`src/rtl/cond_pkg.sv`:
```
// Shared definitions for the conditional-execution unit: ARM condition codes
// and bit positions inside the NZCV flags register.
package cond_pkg;

  typedef enum logic [3:0] {
    COND_EQ = 4'b0000,
    COND_NE = 4'b0001,
    COND_CS = 4'b0010,
    COND_CC = 4'b0011,
    COND_MI = 4'b0100,
    COND_PL = 4'b0101,
    COND_VS = 4'b0110,
    COND_VC = 4'b0111,
    COND_HI = 4'b1000,
    COND_LS = 4'b1001,
    COND_GE = 4'b1010,
    COND_LT = 4'b1011,
    COND_GT = 4'b1100,
    COND_LE = 4'b1101,
    COND_AL = 4'b1110,
    COND_NV = 4'b1111
  } cond_e;

  localparam int unsigned FLAG_N = 3;
  localparam int unsigned FLAG_Z = 2;
  localparam int unsigned FLAG_C = 1;
  localparam int unsigned FLAG_V = 0;

endpackage

```
`src/rtl/cond_check.sv`:
```
// Combinational ARM condition evaluator: decides whether an instruction with
// the given condition field executes under the supplied NZCV flags.
module cond_check
  import cond_pkg::*;
(
  input  logic [3:0] cond,
  input  logic [3:0] nzcv,
  output logic       pass
);

  logic n, z, c, v;

  assign n = nzcv[FLAG_N];
  assign z = nzcv[FLAG_Z];
  assign c = nzcv[FLAG_C];
  assign v = nzcv[FLAG_V];

  always_comb begin
    pass = 1'b0;
    case (cond_e'(cond))
      COND_EQ: pass = z;
      COND_NE: pass = !z;
      COND_CS: pass = c;
      COND_CC: pass = !c;
      COND_MI: pass = n;
      COND_PL: pass = !n;
      COND_VS: pass = v;
      COND_VC: pass = !v;
      COND_HI: pass = c && !z;
      COND_LS: pass = !c || z;
      COND_GE: pass = (n == v);
      COND_LT: pass = (n != v);
      COND_GT: pass = !z && (n == v);
      COND_LE: pass = z || (n != v);
      COND_AL: pass = 1'b1;
      default: pass = 1'b0;
    endcase
  end

endmodule

```
`src/rtl/cond_unit.sv`:
```
// Execute-to-memory conditional-execution stage: gates control intents by the
// ARM condition, owns the NZCV register and a one-entry output register.
// Optional COND_STATS_EN adds executed/squashed instruction counters.
module cond_unit
  import cond_pkg::*;
#(
  parameter int unsigned M = 32
) (
  input  logic         clk,
  input  logic         rst,
  input  logic         in_valid,
  output logic         in_ready,
  input  logic [3:0]   cond,
  input  logic [1:0]   flag_write,
  input  logic         reg_write_in,
  input  logic         mem_write_in,
  input  logic         pc_src_in,
  input  logic [M-1:0] alu_result,
  input  logic         alu_n,
  input  logic         alu_z,
  input  logic         alu_c,
  input  logic         alu_v,
  output logic         out_valid,
  input  logic         out_ready,
  output logic [M-1:0] out_result,
  output logic         reg_write,
  output logic         mem_write,
  output logic         pc_src,
  output logic         cond_ex,
  output logic [3:0]   flags
`ifdef COND_STATS_EN
  ,
  output logic [31:0]  exec_count,
  output logic [31:0]  squash_count
`endif
);

  logic       accept;
  logic       pass;
  logic [3:0] flags_next;

  assign in_ready = !out_valid || out_ready;
  assign accept   = in_valid && in_ready;

  // Evaluated against the current register, so an instruction never sees its own flag update.
  cond_check u_cond_check (
    .cond (cond),
    .nzcv (flags),
    .pass (pass)
  );

  always_comb begin
    flags_next = flags;
    if (flag_write[1]) begin
      flags_next[FLAG_N] = alu_n;
      flags_next[FLAG_Z] = alu_z;
    end
    if (flag_write[0]) begin
      flags_next[FLAG_C] = alu_c;
      flags_next[FLAG_V] = alu_v;
    end
  end

  always_ff @(posedge clk) begin
    if (rst) begin
      out_valid  <= 1'b0;
      out_result <= '0;
      reg_write  <= 1'b0;
      mem_write  <= 1'b0;
      pc_src     <= 1'b0;
      cond_ex    <= 1'b0;
      flags      <= '0;
    end else if (accept) begin
      out_valid  <= 1'b1;
      out_result <= alu_result;
      reg_write  <= reg_write_in && pass;
      mem_write  <= mem_write_in && pass;
      pc_src     <= pc_src_in && pass;
      cond_ex    <= pass;
      if (pass) begin
        flags <= flags_next;
      end
    end else if (out_ready) begin
      out_valid <= 1'b0;
    end
  end

`ifdef COND_STATS_EN
  always_ff @(posedge clk) begin
    if (rst) begin
      exec_count   <= '0;
      squash_count <= '0;
    end else if (accept) begin
      if (pass) begin
        exec_count <= exec_count + 32'd1;
      end else begin
        squash_count <= squash_count + 32'd1;
      end
    end
  end
`endif

endmodule

```
`config.mk`:
```
export PLATFORM = ihp-sg13g2
export DESIGN_NAME = cond_unit
export DESIGN_NICKNAME = d
export VERILOG_FILES = /design/src/rtl/cond_pkg.sv /design/src/rtl/cond_check.sv /design/src/rtl/cond_unit.sv
export SDC_FILE = /design/constraint.sdc
export NUM_CORES = 1
export LEC_CHECK = 0
export ABC_AREA = 1
export BUFFER_PORTS_ARGS = -buffer_cell sg13g2_buf_4
export CORE_MARGIN = 35
export CORE_UTILIZATION = 40
export DETAILED_ROUTE_END_ITERATION = 10
export GPL_TIMING_DRIVEN = 0
export PLACE_DENSITY = 0.68
export SYNTH_ARGS = -nofsm -noshare
export SYNTH_HDL_FRONTEND = slang
export SYNTH_SLANG_ARGS = --single-unit
```
`constraint.sdc`:
```
create_clock -name clk -period 1.4 [get_ports clk]
set_input_delay 0.35 -clock clk [delete_from_list [all_inputs] [get_ports clk]]
set_output_delay 0.35 -clock clk [all_outputs]
set_load 0.05 [all_outputs]
```
==> parameters.txt <==
Parameter                              Value

Routing
  Number of detailed-routing iterations run before antenna repair    4
  Routed wire length on Metal4    67 um
  Final WL    ~9700 um
  WL per Instance    25.0 um
  Routed Metal2 length    5390 um
  Average vias per placed instance    4.68
  Post-route ant nets    0
  Routed wire length on Metal3    4210 um
  DRC violation total after the first TritonRoute iteration    91
  Count of vias placed by the detailed router    around 1800
  DRC violation count after routing    0

Place
  Placed instance count    between 300 and 400
  DP Wirelength    8400 um
  PortBufs    90
  Area after detailed placement    approximately 5200 sq um
  Post-Place Worst Slack    -0.360 ns
  Final RePlAce weighted congestion    0.535

Critical path
  R2R setup slack    0.13 ns
  Critical Path RT    around 1.5 ns
  Slowest Stage Delay on Critical Path    about 0.13 ns
  Capturing point of the worst reg2reg path    out_result[18]$_SDFFE_PP0P_
  Most Frequent Cell on Critical Path    buf_2
  Launching point of the worst reg2reg path    out_valid$_SDFFE_PP0P_
  Critical Path Start Type    input port
  Source of the critical timing path    out_ready
  Type of the setup path with the least slack    in -> reg
  Max Fanout on Critical Path    8
  Category of the worst setup path capture point    flip-flop
  Slowest cell on the critical path    buf_2
  End point of the critical path    out_result[18]$_SDFFE_PP0P_
  Worst Reg2Reg Path Length in Cells    9
  Crit path DAT    1.37 ns
  Ordered list of cells on the worst path    buf_4 -> nand2b_1 -> nand2_1 -> buf_2 -> buf_2 -> buf_4 -> buf_2 -> buf_2 -> buf_2 -> a21oi_1

Logic synthesis
  Portion of synthesized cell area occupied by the leading cell type    a little under three fifths
  Top cells by area in the synthesized netlist    dfrbpq_1 57%, a21oi_1 10%, o21ai_1 8.2%
  Synth Register Bits    41
  Syn Area/Cell    approximately 16 sq um
  Yosys warning count    1
  Post-Synthesis Cells    between 200 and 250
  Post-synthesis instance area    around 3500 sq um
  Post-synth top area cell    dfrbpq_1
  Unique masters post-synth    19
  Sequential fraction of the synthesis area    between 50% and 60%

STA
  Endpoints failing hold    0
  Worst slew slack as a fraction of its limit    between 90 and 100%
  Post-Route Hold Slack    0.272 ns
  Final TNS setup    0 ns
  Final clock period utilization by the worst path    between 90% and 100%
  Final critical path time including I/O delays and setup    around 1.3 ns
  Final setup skew    ~0.0076 ns
  Max-slew violation count    0
  Maximum clock frequency    0.789 GHz
  Pins over their fanout limit    0
  Setup repair after global routing missed its margin    no
  Final worst setup slack    between 0.1 and 0.15 ns
  Pin slew with the least headroom to its limit    about 0.19 ns
  Final setup violation count    0

Power
  Total Power    about 2.8 mW
  Power density over the cells    508 nW/um^2
  Static leakage    approximately 230 nW
  Maximum VDD drop    about 0.006 V

Clock tree
  Clk pin slew, worst setup/hold paths    0.04 ns
  Library cell used as clock root buffer    buf_4
  CTS max path bufs    2
  Hold buffers post-CTS    0
  Clock sink total    41
  Total number of H-tree levels    3
  Total CTS buffers    9
  Insertion delay to the later sink of the worst-skew pair    about 0.23 ns
  CTS tree    done

Floorplan
  Width of the chip    about 160 um
  I/O Pins    91
  Die Y-Extent    164 um
  Overall die area    27000 sq um
  Placeable core area    8530 sq um
  Starting Density    a little over 40%
  Number of well taps    0
  FP Rows    24

Layout
  Fraction of final layout cells with drive strength greater than 1    about a third
  Filler-free cell count of the finished design    just under 400
  Fraction of the core area covered by cells at the end of the flow    a little under two thirds
  Post-Layout Inst Area    about 5400 sq um
  Number of inserted diodes    0
  Area growth from synthesis to final layout    52.6%
  Number of fillers in the final layout    461
  Total number of nets in the final design    431

Global routing
  Antenna violations before repair    0
  GRT Util Overall    approximately 4.9%
  Overflow after GRT    0
  First-pass GRT wire length    13700 um
  Pin count of the biggest net entering global routing    9
  Via count of the first global-routing pass    ~1800

Worst hold path
  Class of the tightest hold or removal check    in -> reg
  Worst Hold Path Cells    2

Job
  Max-cap violations    0

Run status
  Outcome    finished, final reports clean
worst min path at each step:
stage | from | to
5_1_grt | rst | pc_src$_SDFFE_PP0P_
3_3_place_gp | out_result[20]$_SDFFE_PP0P_ | out_result[20]$_SDFFE_PP0P_
2_1_floorplan | rst | cond_ex$_SDFFE_PP0P_
6_report | rst | out_valid$_SDFFE_PP0P_
3_5_place_dp | out_result[4]$_SDFFE_PP0P_ | out_result[4]$_SDFFE_PP0P_
4_1_cts | rst | out_valid$_SDFFE_PP0P_
area by class of cell:
cell class	count	area (sq um)	area share (%)
Timing Repair Buffer	103	1410	26.0
Buffer	12	127	2.35
Tie cell	41	298	5.49
Inverter	46	256	4.72
Clock inverter	7	38.1	0.704
Sequential cell	41	2010	37.1
Clock buffer	9	131	2.41
Multi-Input combinational cell	128	1150	21.2
synth_stat cells, drive strengths merged:
library cell	instances
xor2	1
nand2	32
nor2b	4
a21oi	41
buf	12
inv	46
tiehi	1
dfrbpq	41
nand2b	1
nor2	2
o21ai	32
nand3	15
logic make-up (layout without fill, tap and decap cells):
logic type      count (synthesis)  count (layout)  synth area share [%]
other cells                     1              41                 0.204
flops                          41              41                  56.6
buf+inv                        58             177                  10.8
compound gates                 73              73                  18.8
xor+xnor                        1               1                 0.409
simple gates                   54              54                  13.2
repair_timing:
action                                  CTS  global route
endpoints found under the setup margin    8             9
pin swaps                                 0             0
setup buffers                             0             0
resized for setup                         2             2
placed cells by master (no fill, tap or decap):
| cell | n |
|---|---|
| buf_4 | 101 |
| inv_1 | 52 |
| tiehi | 41 |
| a21oi_1 | 40 |
| dfrbpq_1 | 40 |
| o21ai_1 | 32 |
| nand2_1 | 24 |
| nand3_1 | 15 |
| buf_1 | 14 |
| buf_2 | 8 |
| nand2_2 | 8 |
| nor2b_2 | 3 |
| nor2_1 | 2 |
| nand2b_1 | 1 |
| xor2_1 | 1 |
| a21oi_2 | 1 |
| inv_4 | 1 |
| buf_8 | 1 |
| nor2b_1 | 1 |
| dfrbpq_2 | 1 |
flip-flops by register name, summed over array words and instances (netlist names):
signal,count
flags,4
reg_write,1
out_result,32
mem_write,1
out_valid,1
pc_src,1
cond_ex,1
per-layer routing:
layer | share of wire [%] | vias up | global-route usage, %
Metal1 | - | 1028 | -
Metal2 | 56 | 771 | 12.7
Metal3 | 44 | 11 | 7.39
Metal4 | 0.69 | 0 | 0
Metal5 | 0 | - | 0
critical path: cells and delay by family:
family          cells  cell delay (ns)
compound gates      1             0.09
simple gates        2             0.17
buf+inv             7             0.76
where the power goes:
part | internal, mW | switching, mW
clock | 0.251 | 0.274
combinational | 0.215 | 0.301
sequential | 1.68 | 0.0319
total | 2.14 | 0.607
(Power assumes the default switching activity.)
